File: src/rtl/uart_rx_frame_if.sv
// uart_rx_frame_if: serial input and received-word outputs of the UART receiver
// Signals:
//   i_Rx_Serial   serial line into the receiver, idle high
//   o_Rx_DV       one-cycle pulse when a frame completes
//   o_Rx_Data     received word, held until the next o_Rx_DV
//   o_Parity_Err  parity mismatch on the last frame, held
//   o_Frame_Err   a stop-bit sample was 0 on the last frame, held
// Modports: master = receiver side, slave = line driver / word consumer side.
`timescale 1ns/1ps
interface uart_rx_frame_if #(
    parameter int DATA_BITS = 8
);
    logic                 i_Rx_Serial;
    logic                 o_Rx_DV;
    logic [DATA_BITS-1:0] o_Rx_Data;
    logic                 o_Parity_Err;
    logic                 o_Frame_Err;
    modport master (input i_Rx_Serial, output o_Rx_DV, o_Rx_Data, o_Parity_Err, o_Frame_Err);
    modport slave (output i_Rx_Serial, input o_Rx_DV, o_Rx_Data, o_Parity_Err, o_Frame_Err);
endinterface

File: src/rtl/uart_rx_frame.sv
// uart_rx_frame: UART receiver for 5-9 data bits, optional odd/even parity, 1 or 2 stop bits
// Ports:
//   i_Clock   system clock, rising edge
//   i_Reset   synchronous active-high reset
//   rx        uart_rx_frame_if.master: i_Rx_Serial in; o_Rx_DV, o_Rx_Data,
//             o_Parity_Err, o_Frame_Err out
// Option: define UART_RX_MAJORITY_EN to decide each sampled bit by a 3-sample
// majority of the synchronised line instead of a single sample.
`timescale 1ns/1ps
module uart_rx_frame #(
    parameter int CLKS_PER_BIT = 87,
    parameter int DATA_BITS    = 8,
    parameter int PARITY_MODE  = 0,
    parameter int STOP_BITS    = 1
) (
    input logic            i_Clock,
    input logic            i_Reset,
    uart_rx_frame_if.master rx
);
    localparam int H  = (CLKS_PER_BIT - 1) / 2;
    localparam int CW = $clog2(CLKS_PER_BIT);
    // The counter reads one less than the number of edges spent in a state,
    // so the mid-start sample lands H edges after entering START.
    localparam logic [CW-1:0] MID_CNT  = CW'(H - 1);
    localparam logic [CW-1:0] LAST_CNT = CW'(CLKS_PER_BIT - 1);
    localparam logic [3:0]    LAST_DATA = 4'(DATA_BITS - 1);
    localparam logic [3:0]    LAST_STOP = 4'(STOP_BITS - 1);

    typedef enum logic [2:0] {IDLE, START, DATA, PARITY, STOP, BREAK_WAIT} state_t;

    state_t               state_q, state_d;
    logic                 meta_q, rx_s_q;
    logic [CW-1:0]        cnt_q, cnt_d;
    logic [3:0]           idx_q, idx_d;
    logic [DATA_BITS-1:0] shift_q, shift_d, data_q, data_d;
    logic                 par_bit_q, par_bit_d;
    logic                 ferr_acc_q, ferr_acc_d;
    logic                 dv_q, dv_d, perr_q, perr_d, ferr_q, ferr_d;
    logic                 bit_s, at_mid, at_end, par_err, stop_err;

`ifdef UART_RX_MAJORITY_EN
    logic h1_q, h2_q;
    always_ff @(posedge i_Clock) begin
        if (i_Reset) {h1_q, h2_q} <= 2'b11;
        else         {h1_q, h2_q} <= {rx_s_q, h1_q};
    end
    assign bit_s = (rx_s_q & h1_q) | (rx_s_q & h2_q) | (h1_q & h2_q);
`else
    assign bit_s = rx_s_q;
`endif

    assign at_mid   = cnt_q == MID_CNT;
    assign at_end   = cnt_q == LAST_CNT;
    assign stop_err = ferr_acc_q | ~bit_s;
    assign par_err  = (PARITY_MODE == 0) ? 1'b0 :
                      (PARITY_MODE == 1) ? ~(^shift_q ^ par_bit_q) : (^shift_q ^ par_bit_q);

    always_comb begin
        state_d    = state_q;
        cnt_d      = cnt_q + 1'b1;
        idx_d      = idx_q;
        shift_d    = shift_q;
        par_bit_d  = par_bit_q;
        ferr_acc_d = ferr_acc_q;
        dv_d       = 1'b0;
        data_d     = data_q;
        perr_d     = perr_q;
        ferr_d     = ferr_q;
        case (state_q)
            IDLE: begin
                cnt_d = '0;
                if (!rx_s_q) state_d = START;
            end
            START: if (at_mid) begin
                cnt_d      = '0;
                idx_d      = '0;
                ferr_acc_d = 1'b0;
                state_d    = bit_s ? IDLE : DATA;
            end
            DATA: if (at_end) begin
                cnt_d   = '0;
                shift_d = {bit_s, shift_q[DATA_BITS-1:1]};
                idx_d   = (idx_q == LAST_DATA) ? 4'd0 : idx_q + 4'd1;
                if (idx_q == LAST_DATA) state_d = (PARITY_MODE != 0) ? PARITY : STOP;
            end
            PARITY: if (at_end) begin
                cnt_d     = '0;
                par_bit_d = bit_s;
                state_d   = STOP;
            end
            STOP: if (at_end) begin
                cnt_d      = '0;
                idx_d      = idx_q + 4'd1;
                ferr_acc_d = stop_err;
                if (idx_q == LAST_STOP) begin
                    dv_d    = 1'b1;
                    data_d  = shift_q;
                    perr_d  = par_err;
                    ferr_d  = stop_err;
                    // a failed stop usually means a break; wait for the line to recover
                    state_d = stop_err ? BREAK_WAIT : IDLE;
                end
            end
            BREAK_WAIT: begin
                cnt_d = '0;
                if (rx_s_q) state_d = IDLE;
            end
            default: state_d = IDLE;
        endcase
    end

    always_ff @(posedge i_Clock) begin
        if (i_Reset) begin
            meta_q     <= 1'b1;
            rx_s_q     <= 1'b1;
            state_q    <= IDLE;
            cnt_q      <= '0;
            idx_q      <= '0;
            shift_q    <= '0;
            par_bit_q  <= 1'b0;
            ferr_acc_q <= 1'b0;
            dv_q       <= 1'b0;
            data_q     <= '0;
            perr_q     <= 1'b0;
            ferr_q     <= 1'b0;
        end else begin
            meta_q     <= rx.i_Rx_Serial;
            rx_s_q     <= meta_q;
            state_q    <= state_d;
            cnt_q      <= cnt_d;
            idx_q      <= idx_d;
            shift_q    <= shift_d;
            par_bit_q  <= par_bit_d;
            ferr_acc_q <= ferr_acc_d;
            dv_q       <= dv_d;
            data_q     <= data_d;
            perr_q     <= perr_d;
            ferr_q     <= ferr_d;
        end
    end

    assign rx.o_Rx_DV      = dv_q;
    assign rx.o_Rx_Data    = data_q;
    assign rx.o_Parity_Err = perr_q;
    assign rx.o_Frame_Err  = ferr_q;
endmodule

File: src/flat_wrapper.sv
// flat-port wrapper written by rule: the top's interface ports become plain ports
module uart_rx_frame_flat 
#(
    parameter int CLKS_PER_BIT = 87,
    parameter int DATA_BITS    = 8,
    parameter int PARITY_MODE  = 0,
    parameter int STOP_BITS    = 1
)
  (i_Clock, i_Reset, rx_i_Rx_Serial, rx_o_Rx_DV, rx_o_Rx_Data, rx_o_Parity_Err, rx_o_Frame_Err);
  uart_rx_frame_if #(.DATA_BITS(DATA_BITS)) rx_i ();
  input logic i_Clock;
  input logic i_Reset;
  input wire logic [$bits(rx_i.i_Rx_Serial)-1:0] rx_i_Rx_Serial;
  output wire logic [$bits(rx_i.o_Rx_DV)-1:0] rx_o_Rx_DV;
  output wire logic [$bits(rx_i.o_Rx_Data)-1:0] rx_o_Rx_Data;
  output wire logic [$bits(rx_i.o_Parity_Err)-1:0] rx_o_Parity_Err;
  output wire logic [$bits(rx_i.o_Frame_Err)-1:0] rx_o_Frame_Err;
  assign rx_i.i_Rx_Serial = rx_i_Rx_Serial;
  assign rx_o_Rx_DV = rx_i.o_Rx_DV;
  assign rx_o_Rx_Data = rx_i.o_Rx_Data;
  assign rx_o_Parity_Err = rx_i.o_Parity_Err;
  assign rx_o_Frame_Err = rx_i.o_Frame_Err;
  uart_rx_frame #(.CLKS_PER_BIT(CLKS_PER_BIT), .DATA_BITS(DATA_BITS), .PARITY_MODE(PARITY_MODE), .STOP_BITS(STOP_BITS)) u_core (.i_Clock(i_Clock), .i_Reset(i_Reset), .rx(rx_i));
endmodule
File: config.mk
export PLATFORM = ihp-sg13g2
export DESIGN_NAME = uart_rx_frame_flat
export DESIGN_NICKNAME = d
export VERILOG_FILES = /design/src/rtl/uart_rx_frame_if.sv /design/src/rtl/uart_rx_frame.sv /design/src/flat_wrapper.sv
export SDC_FILE = /design/constraint.sdc
export NUM_CORES = 1
export LEC_CHECK = 0
export BUFFER_PORTS_ARGS = -buffer_cell sg13g2_buf_4
export CAP_MARGIN = 30
export CORE_MARGIN = 24
export CORE_UTILIZATION = 25
export CTS_CLUSTER_DIAMETER = 150
export DETAILED_ROUTE_END_ITERATION = 16
export SYNTH_ARGS = -nofsm -noshare
export SYNTH_HDL_FRONTEND = slang
export SYNTH_SLANG_ARGS = --single-unit
File: constraint.sdc
create_clock -name i_Clock -period 1.95 [get_ports i_Clock]
set_clock_uncertainty 0.05 [all_clocks]
set_input_delay 0.195 -clock i_Clock [delete_from_list [all_inputs] [get_ports i_Clock]]
set_output_delay 0.195 -clock i_Clock [all_outputs]
set_load 0.005 [all_outputs]
==> run metrics, run 1 <==
CTS hold repair buffers 0; pins over their fanout limit 0; CTS clock-pin slew for the worst setup and hold paths 50 ps; worst slew pin tran about 390 ps; Hold Vio Cnt, Final 0; gate count after technology mapping 195; vias in the first global route approximately 1400; postcts setup bufs 0; relative slew slack a little over four fifths; Initial Util roughly a quarter; fin crit period 1450 ps; Tap Cells 0; total gr overflow 0; cell area after layout between 3000 and 4000 um^2; CP Max Fanout 6; setup TNS 0 ps; IO Count 14; post-route ant nets 0; number of antenna diodes 0; Chip Height around 160 um; root buf cell buf_4; die footprint approximately 27000 um^2; gpl congestion 0.491; final worst-path cycle share 74.4%; clock buffer count from CTS 9; Peak Freq slightly below 700 MHz; part of the Yosys area used for sequential elements ~52%; via count 1394; Avg WL per Cell around 20 um; largest net degree at the start of global routing 9; Setup CP Type reg2reg; synthesized cell area about 3300 um^2; unique cell type count in the Yosys netlist 32; worst-skew pair later-pin latency roughly 220 ps; Peak VDD IR about 0.0063 V; run status complete, no violations; initial antenna violation count 0; max capacitance violation total 0; worst hold path type in2reg; Synth warnings 1; CTS H-tree depth 3; RSZ-0062 raised after global routing no; TritonCTS clock tree built; Pre-antenna DRT Iters 4; startpoint type of the worst setup path register; leak pwr 553 nW; DR iter-0 viols 50; Resized cells post-CTS 0; Final HPWL DP between 3 and 4 mm; Die W ~160 um; Max clock buf depth 2; power density over the cells 353 nW/um^2; GRT Resource Usage Total under 10%; CP endpoint kind register; Sink Count 35; total wire length 5.05 mm; Avg Synthesized Cell Area between 15 and 20 um^2; nets@finish roughly 260; Remaining DRCs 0; CP required about 2000 ps; Core Box Area between 10000 and 15000 um^2; # setup viols final 0; area grow syn2layout 16.9%; share of layout cells above drive strength 1 a little under a tenth; number of synthesized register bits 35; most frequent cells in the layout dfrbpq_1, tiehi, nand2_1; first-pass GRT wire length 8.29 mm; port bufs 12; Arrival @ worst endpoint ~1500 ps; final slew viol count 0; vias per cell approximately 5.4; Area after DPL ~3700 um^2; Rows 29
-- critical path, stage by stage (launching register included) --
cell and delay (ps):
dfrbpq_1 220, nand2b_1 150, nor2_1 130, nand3_1 350, buf_1 180, mux2_1 140
nor2b_1 100
-- synthesized netlist by cell type (all sizes together) --
cell type / n / area (um^2)
tiehi: 1 / 7.26
buf: 11 / 111
a221oi: 3 / 43.5
nor2: 14 / 102
or2: 4 / 36.3
nor4: 3 / 43.5
xor2: 3 / 43.5
nor3: 12 / 116
mux2: 10 / 183
and3: 2 / 25.4
tielo: 1 / 7.26
nor2b: 13 / 118
or4: 2 / 29.0
nand2b: 6 / 54.4
nand3b: 2 / 25.4
inv: 6 / 32.7
a22oi: 2 / 21.7
dfrbpq: 35 / 1710
nand3: 6 / 54.4
o21ai: 11 / 99.8
or3: 1 / 12.7
a21oi: 12 / 109
xnor2: 4 / 58.1
and2: 7 / 63.5
a21o: 1 / 12.7
nand4: 1 / 10.9
nand2: 22 / 160
-- sequential cells by signal (all words and copies together) (netlist names) --
register and flops:
u_core.shift_q 8, u_core.bit_s 1, u_core.rx.o_Rx_DV 1, u_core.state_q 3
u_core.ferr_acc_q 1, u_core.idx_q 4, u_core.rx.o_Frame_Err 1, u_core.meta_q 1
u_core.cnt_q 7, u_core.rx.o_Rx_Data 8
-- through the flow --
stage                     instances  hold slack, ps  utilization (%)  worst slack [ps]  total power, W
final                           256            67.8             30.6               500         0.00136
after global routing            256            58.4             30.6               357         0.00140
after CTS                       256            64.8             30.6               501         0.00137
after detailed placement        242             237             29.4               528         0.00102
after global placement          242             238             29.4               529         0.00102
after floorplan                 229             216                -               788         0.00101
-- cell type report --
| type | instances | area (um^2) |
|---|---|---|
| inverters | 6 | 32.7 |
| multi-input cells | 141 | 1420 |
| clock inverters | 5 | 27.2 |
| clock buffers | 9 | 131 |
| flip-flops and latches | 35 | 1710 |
| tie cells | 36 | 261 |
| repair buffers | 24 | 261 |
| fillers | 863 | 8730 |
-- kinds of logic after synthesis --
family	Yosys count	synth area share (%)
AO/OA/AOI/OAI	29	8.70
XOR/XNOR	7	3.08
buffers and inverters	17	4.35
flip-flops	35	52.0
multiplexers	10	5.56
other	2	0.441
AND/OR/NAND/NOR	95	25.8
-- layer usage --
layer	wire, um	part of all wire (%)	up-vias	GRT usage, %
Metal5	0	0	-	0
Metal4	141	2.8	0	0
Metal3	2250	45	28	4.55
Metal2	2660	53	597	7.04
Metal1	-	-	769	-
-- final timing paths --
path / startpoint / to / slack, ps / depth (start not counted)
worst max register to register: u_core.state_q[0]$_SDFFE_PP0P_ / u_core.rx.o_Rx_Data[3]$_SDFFE_PP0P_ / 500 / 6
worst max-delay path: u_core.state_q[0]$_SDFFE_PP0P_ / u_core.rx.o_Rx_Data[3]$_SDFFE_PP0P_ / 500 / 6
worst min register to register: u_core.meta_q$_SDFF_PP1_ / u_core.bit_s$_SDFF_PP1_ / 250 / 1
worst min-delay path: i_Reset / u_core.idx_q[3]$_SDFFE_PP0P_ / 70 / 2
-- power by group --
group	internal [W]	total [W]	switching, W
sequential	0.000970	0.000972	0.00000249
combinational	0.0000120	0.0000352	0.0000232
clock	0.000177	0.000353	0.000175
No activity file was read; power rests on OpenSTA's default activity.
==> run 2, diff against run 1 <==
- ABC_AREA: default -> 1
- clock period: 1.95 -> 1.25 ns (I/O delays scaled with it)
==> run 2 against run 1 <==
Net effect:
- sequential power increased by 76%
- wire length grew 3.7%
- synthesized area fell by 2.0%
- sequential cell count unchanged
- global-route usage rose by 0.14 points
- critical path depth is 4 higher
- synthesized cell count rose by 10%
- clock power increased by 56%
- die area down 1.4%
- setup slack worse by 410 ps
- critical path type unchanged
==> run metrics, run 2 <==
ys flop type dfrbpq_1; Fillers about 870; via count 1490; Buf+Inv Stages, Crit Path 2; synthesized cell area roughly 3200 um^2; Final HPWL DP 4.04 mm; CP Max Fanout 6; root buf cell buf_4; clock buffer count from CTS 9; CTS H-tree depth 3; setup TNS 0 ps; vias per cell 5.16; Setup CP Type reg2reg; CTS clock-pin slew for the worst setup and hold paths about 40 ps; Remaining DRCs 0; Chip Height ~160 um; dpl cells 268; startpoint type of the worst setup path register; Tap Cells 0; crit path max-delay cell type dfrbpq_1; Max clock buf depth 2; largest net degree at the start of global routing 9; fin crit period about 1200 ps; final setup margin ~94 ps; run status complete, no violations; leak pwr ~540 nW; number of synthesized register bits 35; delay of the slowest critical-path stage about 240 ps; area of the multi-input gates around 1300 um^2; worst hold path type reg2reg; share of layout cells above drive strength 1 15.9%; # setup viols final 0; total wire length about 5.2 mm; IO Count 14; CP endpoint kind register; top cells by area, synth dfrbpq_1, nand2_1, a21oi_1, o21ai_1, inv_1; post-route ant nets 0; area grow syn2layout 21.4%; gate count after technology mapping roughly 220; initial antenna violation count 0; crit-path leading delay family simple AND/OR/NAND/NOR gates; Peak VDD IR ~0.0093 V; DR iter-0 viols just under 60; total gr overflow 0; most used cell, CP nand2_2; Avg Synthesized Cell Area 15.0 um^2; DP Worst Slack 97.9 ps; Synth top cells by count dfrbpq_1, nand2_1, inv_1; Finished Layout Cells 289; pins over their fanout limit 0; nets@finish just under 300; die footprint ~26000 um^2; Pre-antenna DRT Iters 4; vias in the first global route 1500; gpl congestion 0.476; final worst-path cycle share 92.5%; Arrival @ worst endpoint 1210 ps; Synth warnings 1; final slew viol count 0; Avg WL per Cell 18.1 um; Yosys top cell area share between 50% and 60%; TritonCTS clock tree built; first-pass GRT wire length ~8.5 mm; GRT Resource Usage Total around 3.0%; Initial Util about a quarter; Peak Freq a little under 900 MHz; max capacitance violation total 0; relative slew slack 93.2%; Die W 162 um; Rows 29; worst-skew pair later-pin latency approximately 230 ps; most frequent cells in the layout dfrbpq_1, tiehi, nand2_1; port bufs 12; unique cell type count in the Yosys netlist 24; worst slew pin tran approximately 170 ps; leading area contributor after synthesis dfrbpq_1; register area approximately 1700 um^2; CP required between 1000 and 1500 ps; CP Cell Sequence nor2_2 -> nand2_2 -> buf_1 -> inv_2 -> nand2_2 -> nand3_1 -> nand2_2 -> nand2_1 -> nand2_1 -> nor2_2; Hold Vio Cnt, Final 0; Sink Count 35; number of antenna diodes 0; part of the Yosys area used for sequential elements a little over half; Core Box Area approximately 12000 um^2; power density over the cells between 700 and 800 nW/um^2
## run 2: cell types whose count changed after synthesis, sizes merged, moves of 4 or more
| cell | before | now |
|---|---|---|
| a21oi | 12 | 23 |
| o21ai | 11 | 21 |
| nor2b | 13 | 5 |
| inv | 6 | 31 |
| mux2 | 10 | 0 |
| nor3 | 12 | 7 |
| nand2 | 22 | 43 |
| nand3 | 6 | 12 |
| and2 | 7 | 1 |
| or2 | 4 | 0 |
| buf | 11 | 5 |
| nor2 | 14 | 21 |
## run 2: area by class of cell
cell class / count / share of cell area (%)
clock buffers: 9 / 3.33
clock inverters: 5 / 0.694
inverters: 31 / 4.86
multi-input cells: 142 / 32.0
flip-flops and latches: 35 / 43.8
tie cells: 36 / 6.67
repair buffers: 31 / 8.66
## run 2: logic make-up after synthesis
kind of cell / synth area share (%)
other: 0.450
and+or+nand+nor: 25.0
DFF: 53.1
buffers and inverters: 7.76
xor gates and xnor gates: 1.35
AOI/OAI and AO/OA: 12.4
## run 2: per-layer routing
layer	global-route usage [%]	vias up	wire length (um)
Metal3	4.98	24	2370
Metal5	0	-	0
Metal4	0	0	108
Metal2	7.13	641	2770
Metal1	-	825	-
## run 2: path summary, 6_finish.rpt
check	startpoint	endpoint	slack, ps	depth (start not counted)
worst min register to register	u_core.meta_q$_SDFF_PP1_	u_core.bit_s$_SDFF_PP1_	220	1
worst min-delay path	u_core.meta_q$_SDFF_PP1_	u_core.bit_s$_SDFF_PP1_	220	1
worst max-delay path	u_core.state_q[0]$_SDFFE_PP0P_	u_core.idx_q[3]$_SDFFE_PP0P_	90	10
worst max register to register	u_core.state_q[0]$_SDFFE_PP0P_	u_core.idx_q[3]$_SDFFE_PP0P_	90	10
## run 2: timing repair
item                                    CTS  global route
endpoints found under the setup margin    0             5
hold buffers                              2             0
resized for setup                         0             2
setup buffers                             0             5
hold endpoints to repair                  5             0
## run 2: report_power, final
group | internal [W] | switching [W]
clock | 0.000275 | 0.000274
sequential | 0.00164 | 0.0000676
combinational | 0.000313 | 0.000468
total | 0.00223 | 0.000809
## run 2: metrics by stage
step / total power, W / util, % / hold slack (ps) / area (um^2)
after floorplan: 0.00232 / - / 128 / 3470
after global placement: 0.00247 / 29.7 / 206 / 3690
after detailed placement: 0.00247 / 29.7 / 209 / 3690
after CTS: 0.00304 / 31.2 / 225 / 3880
after global routing: 0.00322 / 31.6 / 240 / 3920
final: 0.00304 / 31.6 / 224 / 3920
==> run 3, diff against run 2 <==
- CORE_UTILIZATION: 25 -> 35
==> run 3 against run 2 <==
Net effect:
- die area decreased by 21%
- non-clock buffer count decreased by 5
- sequential power about the same
- global-route usage increased by 0.61 points
- first-iteration DRC count decreased by 42%
- clock power decreased by 2%
- register-to-register slack about the same
- cell count decreased by 1.7%
- maximum frequency increased by 1.2%
- via count decreased by 4.6%
- combinational power decreased by 3.1%
- core utilization increased by 13 points
- critical path type unchanged
==> run metrics, run 3 (same netlist as run 2, synthesis figures left out) <==
power density over the cells about 770 nW/um^2; most frequent cells in the layout nand2_1, tiehi, dfrbpq_1; CP Max Fanout 6; Chip Height around 140 um; port bufs 12; share of layout cells above drive strength 1 roughly 17%; Rows 24; RSZ-0062 raised after global routing no; die footprint about 21000 um^2; Final HPWL DP 3.88 mm; gpl congestion about 0.44; Tap Cells 0; largest net degree at the start of global routing 9; IO Count 14; via count around 1400; nets@finish 284; # setup viols final 0; max capacitance violation total 0; total gr overflow 0; Finished Layout Cells 284; run status complete, no violations; CP required ~1300 ps; vias in the first global route around 1400; root buf cell buf_4; Setup CP Type reg2reg; Worst Reg2Reg Path Length in Cells 8; post-route ant nets 0; startpoint type of the worst setup path register; hold depth 1; Net Sw Power 0.000778 W; worst-skew pair later-pin latency 230 ps; Sink Count 35; final slew viol count 0; fin crit period 1140 ps; Remaining DRCs 0; worst slew pin tran ~160 ps; Max clock buf depth 2; Pre-antenna DRT Iters 4; clock power share around 18%; Core Box Area around 8700 um^2; Flop pwr share between 50% and 60%; Die W 144 um; final worst-path cycle share between 90% and 100%; pins over their fanout limit 0; vias per cell about 5; relative slew slack slightly above 90%; reg2reg setup slack between 100 and 150 ps; CTS clock-pin slew for the worst setup and hold paths approximately 40 ps; worst hold path type reg2reg; initial antenna violation count 0; fin util 44.7%; leak pwr ~310 nW; Worst Hold End u_core.bit_s$_SDFF_PP1_; clock buffer count from CTS 9; area grow syn2layout 20.6%; total wire length between 4 and 5 mm; TritonCTS clock tree built; CP endpoint kind register; switching fraction of total power between 20% and 30%; Peak Freq between 800 and 900 MHz; first-pass GRT wire length 8.33 mm; CTS H-tree depth 3; Initial Util 37.1%; cell internal pwr roughly 0.0022 W; dpl cells about 270; GRT Resource Usage Total under 10%; setup TNS 0 ps; number of antenna diodes 0; Peak VDD IR approximately 0.018 V; Avg WL per Cell 17.5 um; RR Endpoint u_core.rx.o_Rx_Data[2]$_SDFFE_PP0P_; reg2reg start u_core.state_q[0]$_SDFFE_PP0P_; min-delay src u_core.meta_q$_SDFF_PP1_; DR iter-0 viols 34; Comb pwr share approximately 25%; Hold Vio Cnt, Final 0; Arrival @ worst endpoint roughly 1200 ps
-- run 3: cell count changes in the layout (fill, tap and decap cells not counted) --
cell      delta
buf_8        +1
nor2_1       +1
nand2_2      -1
dfrbpq_2     +2
buf_1        -7
buf_2        +2
buf_4        -1
nor2_2       -1
nand2_1      +1
dfrbpq_1     -2
-- run 3: worst max-delay path by stage --
stage                                                endpoint  slack (ps)  depth (start not counted)                      startpoint
after global routing      u_core.rx.o_Rx_Data[5]$_SDFFE_PP0P_          10                          8  u_core.state_q[1]$_SDFFE_PP0P_
after floorplan                  u_core.idx_q[0]$_SDFFE_PP0P_         250                          9  u_core.state_q[0]$_SDFFE_PP0P_
final                     u_core.rx.o_Rx_Data[2]$_SDFFE_PP0P_         110                          8  u_core.state_q[0]$_SDFFE_PP0P_
after CTS                 u_core.rx.o_Rx_Data[2]$_SDFFE_PP0P_          70                          8  u_core.state_q[0]$_SDFFE_PP0P_
after global placement    u_core.rx.o_Rx_Data[6]$_SDFFE_PP0P_         100                          8  u_core.state_q[0]$_SDFFE_PP0P_
after detailed placement  u_core.rx.o_Rx_Data[5]$_SDFFE_PP0P_         100                          8  u_core.state_q[0]$_SDFFE_PP0P_
-- run 3: power by group through the flow --
stage                     combinational (W)  clock (W)  sequential, W
after floorplan                    0.000605          0        0.00171
after global placement             0.000740          0        0.00172
after detailed placement           0.000746          0        0.00173
after CTS                          0.000755   0.000565        0.00171
after global routing               0.000866   0.000611        0.00172
final                              0.000757   0.000541        0.00171
-- run 3: layer usage --
layer / track usage, % / vias to the layer above / wire length, um
Metal1: - / 817 / -
Metal2: 8.73 / 589 / 2610
Metal3: 5.89 / 15 / 2270
Metal4: 0 / 0 / 75
Metal5: 0 / - / 0
-- run 3: final cells by class --
type,instances,area [um^2]
Clock buffer,9,131
Clock inverter,5,27.2
Fill cell,545,4820
Inverter,31,191
Multi-Input combinational cell,142,1250
Sequential cell,35,1720
Tie cell,36,261
Timing Repair Buffer,26,316
-- run 3: repair_timing --
| action | CTS | global route |
|---|---|---|
| setup endpoints to repair | 0 | 7 |
| setup buffers | 0 | 2 |
| hold buffers | 2 | 0 |
| gates resized for setup | 0 | 2 |
| endpoints found under the hold margin | 4 | 0 |
-- run 3: stage by stage --
step           area, um^2  hold WS [ps]  worst slack, ps  power [W]
3_3_place_gp         3680           206              100    0.00246
2_1_floorplan        3470           128              247    0.00232
3_5_place_dp         3680           212              100    0.00247
4_1_cts              3870           223             66.7    0.00303
6_report             3890           220              108    0.00301
5_1_grt              3890           262             12.4    0.00319
-- run 3: critical path: stages, from the launching register on --
cell and delay (ps):
dfrbpq_2 220, nor2_2 100, nand2_2 110, nor2_1 100, nand2_2 110, inv_4 50, buf_1 120, o21ai_1 80
a21oi_1 70
